===== config.mk =====
export PLATFORM = asap7
export DESIGN_NAME = arbitro_memoria_dados
export DESIGN_NICKNAME = d
export VERILOG_FILES = /design/src/rtl/arbitro_memoria_dados.sv
export SDC_FILE = /design/constraint.sdc
export NUM_CORES = 1
export LEC_CHECK = 0
export BUFFER_PORTS_ARGS = -buffer_cell BUFx4_ASAP7_75t_R
export CELL_PAD_IN_SITES_DETAIL_PLACEMENT = 1
export CELL_PAD_IN_SITES_GLOBAL_PLACEMENT = 2
export CORE_ASPECT_RATIO = 1.4
export CORE_UTILIZATION = 27
export CORNER = BC
export CTS_CLUSTER_SIZE = 10
export DETAILED_ROUTE_END_ITERATION = 10
export PLACE_DENSITY_LB_ADDON = 0.1
export SETUP_SLACK_MARGIN = 10.0
export SYNTH_ARGS = -nofsm -noshare
export SYNTH_HDL_FRONTEND = slang
export SYNTH_SLANG_ARGS = --single-unit

===== constraint.sdc =====
# times in ps, capacitances in fF
create_clock -name Clock -period 140 [get_ports Clock]
set_input_delay 21 -clock Clock [delete_from_list [all_inputs] [get_ports Clock]]
set_output_delay 21 -clock Clock [all_outputs]
set_load 3 [all_outputs]

===== src/rtl/arbitro_memoria_dados.sv =====
// ============================================================================
// Module  : arbitro_memoria_dados
// Purpose : Two-port round-robin arbiter/sequencer for a single-port data memory.
// Revision: 1.0 - initial release
// ============================================================================
`default_nettype none

module arbitro_memoria_dados #(
    parameter int LARGURA_END     = 8,
    parameter int LARGURA_DADO    = 8,
    parameter int PRIORIDADE_FIXA = 0
) (
    input  logic                    Clock,
    input  logic                    Reset,
    input  logic                    ReqA,
    input  logic                    EscA,
    input  logic [LARGURA_END-1:0]  EndA,
    input  logic [LARGURA_DADO-1:0] DadoA,
    output logic                    AckA,
    input  logic                    ReqB,
    input  logic                    EscB,
    input  logic [LARGURA_END-1:0]  EndB,
    input  logic [LARGURA_DADO-1:0] DadoB,
    output logic                    AckB,
    output logic [LARGURA_DADO-1:0] DadoSaida,
    output logic                    Ocupado,
    output logic                    EscMem,
    output logic                    LerMem,
    output logic [LARGURA_END-1:0]  Endereco,
    output logic [LARGURA_DADO-1:0] DadoEscritoMem,
    input  logic [LARGURA_DADO-1:0] DadoLido
);

    typedef enum logic [1:0] {
        OCIOSO   = 2'd0,
        ACESSO   = 2'd1,
        RESPOSTA = 2'd2
    } estado_t;

    estado_t                 estado, prox_estado;
    logic                    ultimo_b, prox_ultimo_b;
    logic                    vencedor_b, prox_vencedor_b;
    logic                    prox_ack_a, prox_ack_b;
    logic                    prox_esc_mem, prox_ler_mem;
    logic                    prox_ocupado;
    logic [LARGURA_END-1:0]  prox_endereco;
    logic [LARGURA_DADO-1:0] prox_dado_escrito;
    logic [LARGURA_DADO-1:0] prox_dado_saida;
    logic                    escolhe_b;
    logic                    esc_vencedor;

    // B wins when it is alone, or on a tie when round-robin says it is B's turn.
    assign escolhe_b    = ReqB && (!ReqA || ((PRIORIDADE_FIXA == 0) && !ultimo_b));
    assign esc_vencedor = escolhe_b ? EscB : EscA;

    always_ff @(posedge Clock or posedge Reset) begin
        if (Reset) begin
            estado         <= OCIOSO;
            ultimo_b       <= 1'b1;
            vencedor_b     <= 1'b0;
            AckA           <= 1'b0;
            AckB           <= 1'b0;
            EscMem         <= 1'b0;
            LerMem         <= 1'b0;
            Ocupado        <= 1'b0;
            Endereco       <= '0;
            DadoEscritoMem <= '0;
            DadoSaida      <= '0;
        end else begin
            estado         <= prox_estado;
            ultimo_b       <= prox_ultimo_b;
            vencedor_b     <= prox_vencedor_b;
            AckA           <= prox_ack_a;
            AckB           <= prox_ack_b;
            EscMem         <= prox_esc_mem;
            LerMem         <= prox_ler_mem;
            Ocupado        <= prox_ocupado;
            Endereco       <= prox_endereco;
            DadoEscritoMem <= prox_dado_escrito;
            DadoSaida      <= prox_dado_saida;
        end
    end

    always_comb begin
        prox_estado       = estado;
        prox_ultimo_b     = ultimo_b;
        prox_vencedor_b   = vencedor_b;
        prox_ack_a        = 1'b0;
        prox_ack_b        = 1'b0;
        prox_esc_mem      = 1'b0;
        prox_ler_mem      = 1'b0;
        prox_endereco     = Endereco;
        prox_dado_escrito = DadoEscritoMem;
        prox_dado_saida   = DadoSaida;

        case (estado)
            OCIOSO: begin
                if (ReqA || ReqB) begin
                    prox_vencedor_b   = escolhe_b;
                    prox_endereco     = escolhe_b ? EndB : EndA;
                    prox_dado_escrito = escolhe_b ? DadoB : DadoA;
                    prox_esc_mem      = esc_vencedor;
                    prox_ler_mem      = !esc_vencedor;
                    prox_estado       = ACESSO;
                end
            end
            ACESSO: begin
                // Memory drove DadoLido at the mid-cycle negedge.
                if (LerMem) begin
                    prox_dado_saida = DadoLido;
                end
                prox_ack_a    = !vencedor_b;
                prox_ack_b    = vencedor_b;
                prox_ultimo_b = vencedor_b;
                prox_estado   = RESPOSTA;
            end
            RESPOSTA: begin
                prox_estado = OCIOSO;
            end
            default: begin
                prox_estado = OCIOSO;
            end
        endcase

        prox_ocupado = (prox_estado != OCIOSO);
    end

endmodule

`default_nettype wire


### Yosys cells after proc, flatten, opt, wreduce, memory -nomap -nowiden

Index checks and enable logic that the tools add are counted.

* bits in registers: 33
* input port bits: 46
* output and inout bits: 29
* logic and storage cells: 34

* eq/ne operators: 1
* multiplexer cells: 11
* reduce and logical (&&, ||, !) cells: 11

Operator list (count)
* $mux 8: 2
* $mux 1: 7
* $logic_not 1->1: 4
* $pmux 2 s2: 1
* $reduce_and 2->1: 2
* $eq 2x1->1 const B: 1
* $logic_not 2->1: 1
* $logic_or 1x1->1: 2
* $mux 2: 1
* $reduce_bool 2->1: 1
* $logic_and 1x1->1: 1

### Depth between registers and ports, before layout

Gate-level depths: netlist of run 1.

* depth in word-level cells: 7
* depth in mapped cells: 6

### Worst setup path before layout of run 1

OpenSTA, ideal clock, no wires.

* path type: register -> register
* start: register estado[1]
* end: register DadoSaida[0]
* library setup time: 14.6 ps
* data arrival time: 139.6 ps
* setup slack: -14.2 ps
* stages on the path, launching flop included: 7
* buffers on the path: 2
* clock period less this slack: 154.2 ps
* cells stage by stage: DFFASRHQNx1 -> INVx1 -> OR3x1 -> BUFx3 -> BUFx3 -> NAND2x1 -> OA21x2

* longest elaborated chain between the ends: 2

Ends and longest elaborated chain
* from (decl): RTL line 40 `estado_t estado, prox_estado;`
* from (signal assigned): RTL line 70 `estado <= prox_estado;`
* $eq 2x1->1: RTL line 96 `case (estado)`
* $reduce_and 2->1 (no source line)
* to (signal assigned): RTL line 80 `DadoSaida <= prox_dado_saida;`
* to (decl): RTL line 25 `output logic [LARGURA_DADO-1:0] DadoSaida,`

Every way passes these cells.
A chain may end at the register's enable or synchronous reset.

### Worst setup path after layout of run 1

* start: register estado[0]
* end: register Endereco[1]

* longest elaborated chain between the ends: 2

Ends and longest elaborated chain
* $logic_not 2->1: RTL line 96
* $reduce_and 2->1 (no source line)
* to (signal assigned): RTL line 78 `Endereco <= prox_endereco;`
* to (decl): RTL line 29 `output logic [LARGURA_END-1:0] Endereco,`

Every way passes these cells.

==> results.md, run 1 <==
- Yosys reg bits: 33
- Iter 0 DRT Violations: 23
- RR Startpoint: estado[0]
- Post-layout util: 0.462
- Final WL: 547 microns
- Gate power share: 0.571
- Die Ht: 12.9 microns
- Reg2reg end: Endereco[1]
- Crit Path Class: flop to flop
- N_diodes: 0
- Adder-Cell Fraction of Synth Area: 0
- First-pass GRT wire length: 897 microns
- Post-synthesis compound-gate area fraction: 0.230
- WHS: 5.54 ps
- Simple-Gate Fraction of Synth Area: 0.128
- Post-DP HPWL: 428 microns
- CP endpoint: Endereco[1]
- Final setup vio count: 17
- Max FO, Critical Path: 12
- Setup WS post-layout: -1.74 ps
- Worst vdd ir: 0.0103 V
- CP endpoint kind: flop
- Seq/Total Area, Yosys: 0.544
- MaxCap Viol Count: 0
- GPL Wtd Cong: 0.513
- Slew @ Worst Pin: 50.5 ps
- Tcrit/Tclk final: 1.01
- Vias in the first global route: 2002
- Die ar.: 127 sq um
- Global route overflow: 0
- Nets: 342
- Router iterations before antenna repair: 2
- Placeable core region: 83.4 sq um
- CP arrival: 169 ps
- Clock transition at path regs: 16 ps
- Clock Power Share: 0.133
- Site row count: 40
- Inserted Clock Buffers: 5
- Fin area: 38.5 sq um
- Ports: 75
- Achievable Freq: 7060 MHz
- Largest family of logic cells by synthesized area: compound AO/OA/AOI/OAI gates
- Violated checks: negative setup slack
- Switching power: 789 uW
- Mapped cell area: 23.0 sq um
- Die W: 9.80 microns
- Cell area power density: 61800 mW/mm^2
- Worst hold-check path type: input pin to flop
- # H-tree levels: 2
- Clock Skew: 2.14 ps
- Layout overhead on the synthesized area: 67.4%
- RSZ-0062 raised after global routing: true
- Post-Place Worst Slack: 0.846 ps
- Clk sink count: 33
- TNS Setup: -15.2 ps
- Initial core utilization: 0.276
- Switching share of power: 0.332
- Avg Cell Area, Syn: 0.147 sq um
- Cell Area, Placed: 35.1 sq um
- Clk buf depth: 2
- Overall Global Routing Usage: 0.0554
- Layout cell share with drive strength beyond 1: 0.556
- Syn. warnings: 1
- Top_reg_cell synth: DFFASRHQNx1
- CP required: 168 ps
- Max-slew headroom: 0.842
- Antenna violation net count after detailed routing: 0
- LEAKAGE: 0.0200 uW
- Power share of the sequential group: 0.296
- DRC: 0
- FFs w/ async S/R, synth: 1.00
- Largest net degree at the start of global routing: 22
- CTS root buf: BUFx4
- Cell variety after synth: 19
- Status: finished, violations left
- Gate Count Post-Synth: 156
- CP startpoint: estado[0]
- Worst-case reg-to-reg path depth: 5
- Via/cell ratio: 4.87
- Wire per inst: 1.45 microns
- Fillers: 569
- Vias: 1837
- CTS tree: done
- R2R setup slack: -2 ps
- Minimum clock period: 142 ps
- Final max-slew violation count: 0
- Later-pin clock latency in the skew report: 40 ps
- Xor/xnor cell area share of the yosys netlist: 0
- Final Hold Fails: 0
- Startpoint types: flop
- Port bufs: 74
- P_int: 1590 uW
[critical path, stage by stage, from the launching register on]
cell and delay, ps:
DFFASRHQNx1 48, AND2x4 18, OAI21x1 13, INVx2 13, BUFx6f 18, OA22x2 18
[cell type report]
cell class,count,area (sq um),area share
tie cells,33,1.44,0.0375
inverters,35,1.56,0.0405
flip-flops and latches,33,12.5,0.325
well taps,80,2.33,0.0606
multi-input cells,80,8.37,0.217
clock buffers,8,1.09,0.0284
repair buffers,108,11.2,0.291
[per-layer routing]
metal  wire length (microns)  part of all wire  global-route usage
M2                       207              0.38               0.107
M4                        38             0.069              0.0235
M7                         0                 0                   0
M3                       267              0.49               0.117
M6                         0                 0                   0
M5                        33             0.060              0.0237
[kinds of logic after synthesis]
| group | after synthesis |
|---|---|
| other | 1 |
| DFF | 33 |
| and+or+nand+nor | 33 |
| buffers and inverters | 42 |
| AOI/OAI and AO/OA | 47 |
[stage by stage]
step | cells | total power, uW
floorplan | 188 | 1520
global placement | 348 | 1930
detailed placement | 348 | 1940
CTS | 374 | 2360
global route | 377 | 2470
finish | 377 | 2380
[power by group through the flow]
stage                     sequential, uW  clock, uW  combinational [uW]
after detailed placement             723          0                1210
after global placement               721          0                1210
after floorplan                      718          0                 798
after CTS                            705        323                1340
final                                704        317                1360
after global routing                 715        331                1420
[cell usage in the layout (no fill, tap or decap), drive strengths merged]
cell type and instances:
BUF 116, INV 35, DFFASRHQN 33, TIEHI 33, AND2 18, AO21 18, OA22 16, NAND2 10
OA21 9, NOR2 3, OAI21 2, AND3 1, AOI21 1, OR3 1, OA211 1
[registers in the layout, summed over array words and instances (netlist names), 2 cells and up]
| register | count |
|---|---|
| DadoEscritoMem | 8 |
| DadoSaida | 8 |
| Endereco | 8 |
| estado | 2 |
[how the worst min path moves through the flow]
stage / start / end / slack (ps) / cells past startpoint
after floorplan: DadoLido[7] / DadoSaida[7] / 26 / 1
after CTS: EscA / LerMem / 4 / 3
final: EscA / LerMem / 6 / 3
after global routing: EscA / LerMem / 5 / 3
after global placement: Reset / ultimo_b / 35 / 2
after detailed placement: Reset / ultimo_b / 35 / 2
[what timing repair did]
action                                  CTS  global route
hold endpoints to repair                 10             0
endpoints found under the setup margin   54            57
gates resized for setup                  26             8
hold buffers                             10             0
setup buffers                             8             3
[synth_stat cells (2+ instances only)]
master	number	area (sq um)
AO21x1	18	1.57
INVx1	34	1.49
NAND2x1	10	0.875
OAI21x1	2	0.233
AND2x2	17	1.49
OA22x2	16	2.33
DFFASRHQNx1	33	12.5
BUFx3	5	0.437
OA21x2	9	0.919
NOR2x1	3	0.262
(Power assumes the default switching activity.)
==> inputs of run 2 (changes only) <==
==> constraint.sdc (replaced) <==
# times in ps, capacitances in fF
create_clock -name Clock -period 120 [get_ports Clock]
set_input_delay 18 -clock Clock [delete_from_list [all_inputs] [get_ports Clock]]
set_output_delay 18 -clock Clock [all_outputs]
set_load 3 [all_outputs]
==> results.md, run 2 (same netlist as run 1, synthesis figures left out) <==
- Clk sink count: 33 (unchanged)
- First-pass GRT wire length: 926 microns (+3.2%)
- Commonest cells after routing, fill and taps aside: BUFx4, DFFASRHQNx1, TIEHIx1, INVx1, BUFx4f
- GPL Wtd Cong: 0.506 (-1.3%)
- CP required: 147 ps (-21 ps)
- MaxCap Viol Count: 0 (unchanged)
- Initial core utilization: 0.276 (unchanged)
- Power share of the sequential group: 0.301 (+0.005)
- Post-layout util: 0.466 (+0.00437)
- CP arrival: 170 ps (about the same)
- Final setup vio count: 58 (+41)
- Tcrit/Tclk final: 1.19 (+0.180)
- Worst vdd ir: 0.0103 V (about the same)
- Status: finished, violations left
- Gate power share: 0.604 (+0.033)
- Placeable core region: 83.4 sq um (unchanged)
- Via/cell ratio: 4.91 (+0.80%)
- Switching power: 928 uW (+18%)
- Router iterations before antenna repair: 3 (+1)
- CP endpoint kind: flop
- Vias in the first global route: 2026 (+1.2%)
- Achievable Freq: 6990 MHz (-0.93%)
- P_int: 1810 uW (+14%)
- Fin area: 38.9 sq um (+0.95%)
- Bufs and invs on worst path: 1 (-1)
- Cell family with most CP delay: flip-flops
- Setup WS post-layout: -23.1 ps (-21.3 ps)
- Site row count: 40 (unchanged)
- Minimum clock period: 143 ps (+1.33 ps)
- Global route overflow: 0 (unchanged)
- Final Hold Fails: 0 (unchanged)
- LEAKAGE: 0.0203 uW (+1.5%)
- Post-DP HPWL: 432 microns (+1.1%)
- Final WL: 573 microns (+4.8%)
- Startpoint types: flop
- Cell area power density: 70400 mW/mm^2 (+14%)
- Overall Global Routing Usage: 0.0584 (+0.00294)
- Max stage delay cell, worst path: DFFASRHQNx1
- CTS root buf: BUFx4
- Iter 0 DRT Violations: 20 (-13%)
- N_diodes: 0 (unchanged)
- Clock Skew: 1.73 ps (-0.413 ps)
- Slew @ Worst Pin: 50.3 ps (-0.198 ps)
- Inserted Clock Buffers: 5 (unchanged)
- Fillers: 588 (+3.3%)
- Layout cell share with drive strength beyond 1: 0.566 (+0.0102)
- Vias: 1886 (+2.7%)
- Die W: 9.80 microns (unchanged)
- Antenna violation net count after detailed routing: 0 (unchanged)
- Die ar.: 127 sq um (unchanged)
- Max-slew headroom: 0.843 (about the same)
- CTS tree: done
- Most common cell after layout, fill and taps aside: BUFx4
- Crit-path cells: AND2x4 -> OAI21x1 -> BUFx6f -> AO21x1 -> OA22x2
- Port bufs: 74 (unchanged)
- Later-pin clock latency in the skew report: 40 ps (about the same)
- Layout overhead on the synthesized area: 69.0%
- Nets: 349 (+2.0%)
- Clock transition at path regs: 15 ps (about the same)
- Worst path max stage delay: 50 ps (about the same)
- Max FO, Critical Path: 12 (unchanged)
- WHS: 4.85 ps (-0.685 ps)
- Crit Path Class: flop to flop
- Final max-slew violation count: 0 (unchanged)
- Wire per inst: 1.49 microns (+2.8%)
- Ports: 75 (unchanged)
- Clk buf depth: 2 (unchanged)
- RSZ-0062 raised after global routing: true
- Cell Area, Placed: 35.3 sq um (+0.50%)
- # H-tree levels: 2 (unchanged)
- Die Ht: 12.9 microns (unchanged)
- DRC: 0 (unchanged)
- Clock Power Share: 0.095 (-0.038)
- Violated checks: negative setup slack
- Switching share of power: 0.340 (+0.00801)
- Biggest regs: DadoEscritoMem (8), DadoSaida (8), Endereco (8)
- Worst hold-check path type: input pin to flop
- Largest net degree at the start of global routing: 22 (unchanged)
==> run 2: changes by cell type in the layout (fill, tap and decap cells not counted) <==
| cell | previous run | this run |
|---|---|---|
| AND2x2 | 17 | 16 |
| AND2x4 | 1 | 2 |
| BUFx12 | 1 | 0 |
| BUFx2 | 10 | 13 |
| BUFx3 | 18 | 24 |
| BUFx6f | 7 | 8 |
| BUFx8 | 2 | 0 |
==> run 2: worst min-delay path, cell delays in order <==
cell	delay, ps
BUFx4	15
AO21x2	17
NOR2x2	7
==> run 2: cell type report <==
class | instances | area [sq um] | area share
clock buffers | 8 | 0.729 | 0.0188
multi-input cells | 80 | 8.43 | 0.217
flip-flops and latches | 33 | 12.5 | 0.322
tie cells | 33 | 1.44 | 0.0371
well taps | 80 | 2.33 | 0.0600
inverters | 35 | 1.56 | 0.0402
repair buffers | 115 | 11.9 | 0.305
==> run 2: power by group through the flow <==
| stage | clock (uW) | sequential, uW | combinational [uW] |
|---|---|---|---|
| 5_1_grt | 279 | 835 | 1720 |
| 2_1_floorplan | 0 | 838 | 932 |
| 6_report | 261 | 823 | 1650 |
| 3_3_place_gp | 0 | 842 | 1420 |
| 3_5_place_dp | 0 | 842 | 1430 |
| 4_1_cts | 270 | 824 | 1610 |
==> run 2: final timing paths <==
| check | start | endpoint | slack [ps] | depth (start not counted) |
|---|---|---|---|---|
| min in group asynchronous | Reset | Endereco[3] | 6 | 4 |
| worst min-delay path | EscA | LerMem | 5 | 3 |
| worst min register to register | vencedor_b | AckB | 45 | 1 |
| worst max-delay path | estado[1] | DadoEscritoMem[7] | -23 | 5 |
| max in group asynchronous | Reset | vencedor_b | 66 | 5 |
| worst max register to register | estado[1] | DadoEscritoMem[7] | -23 | 5 |
==> run 2: timing repair <==
item | in CTS | in global routing
pin swaps | 0 | 4
hold buffers | 10 | 0
hold endpoints to repair | 10 | 0
setup buffers | 10 | 5
cloned | 1 | 0
resized for setup | 35 | 3
endpoints found under the setup margin | 58 | 59
==> run 2: metal layers <==
layer | vias to the layer above | share of wire | global-route usage | routed length (microns)
M4 | 41 | 0.079 | 0.0263 | 45
M5 | 0 | 0.051 | 0.0224 | 29
M7 | - | 0 | 0 | 0
M6 | 0 | 0 | 0 | 0
M3 | 91 | 0.50 | 0.123 | 289
M1 | 751 | - | - | -
M2 | 1003 | 0.36 | 0.114 | 208
==> run 2: stage by stage <==
| step | setup WS [ps] | TNS (ps) | total power [uW] | instances |
|---|---|---|---|---|
| finish | -23.1 | -737 | 2730 | 384 |
| detailed placement | -19.9 | -510 | 2270 | 350 |
| CTS | -23.3 | -798 | 2710 | 379 |
| global placement | -21.0 | -536 | 2260 | 350 |
| global route | -26.8 | -982 | 2840 | 384 |
| floorplan | -26.7 | -633 | 1770 | 188 |
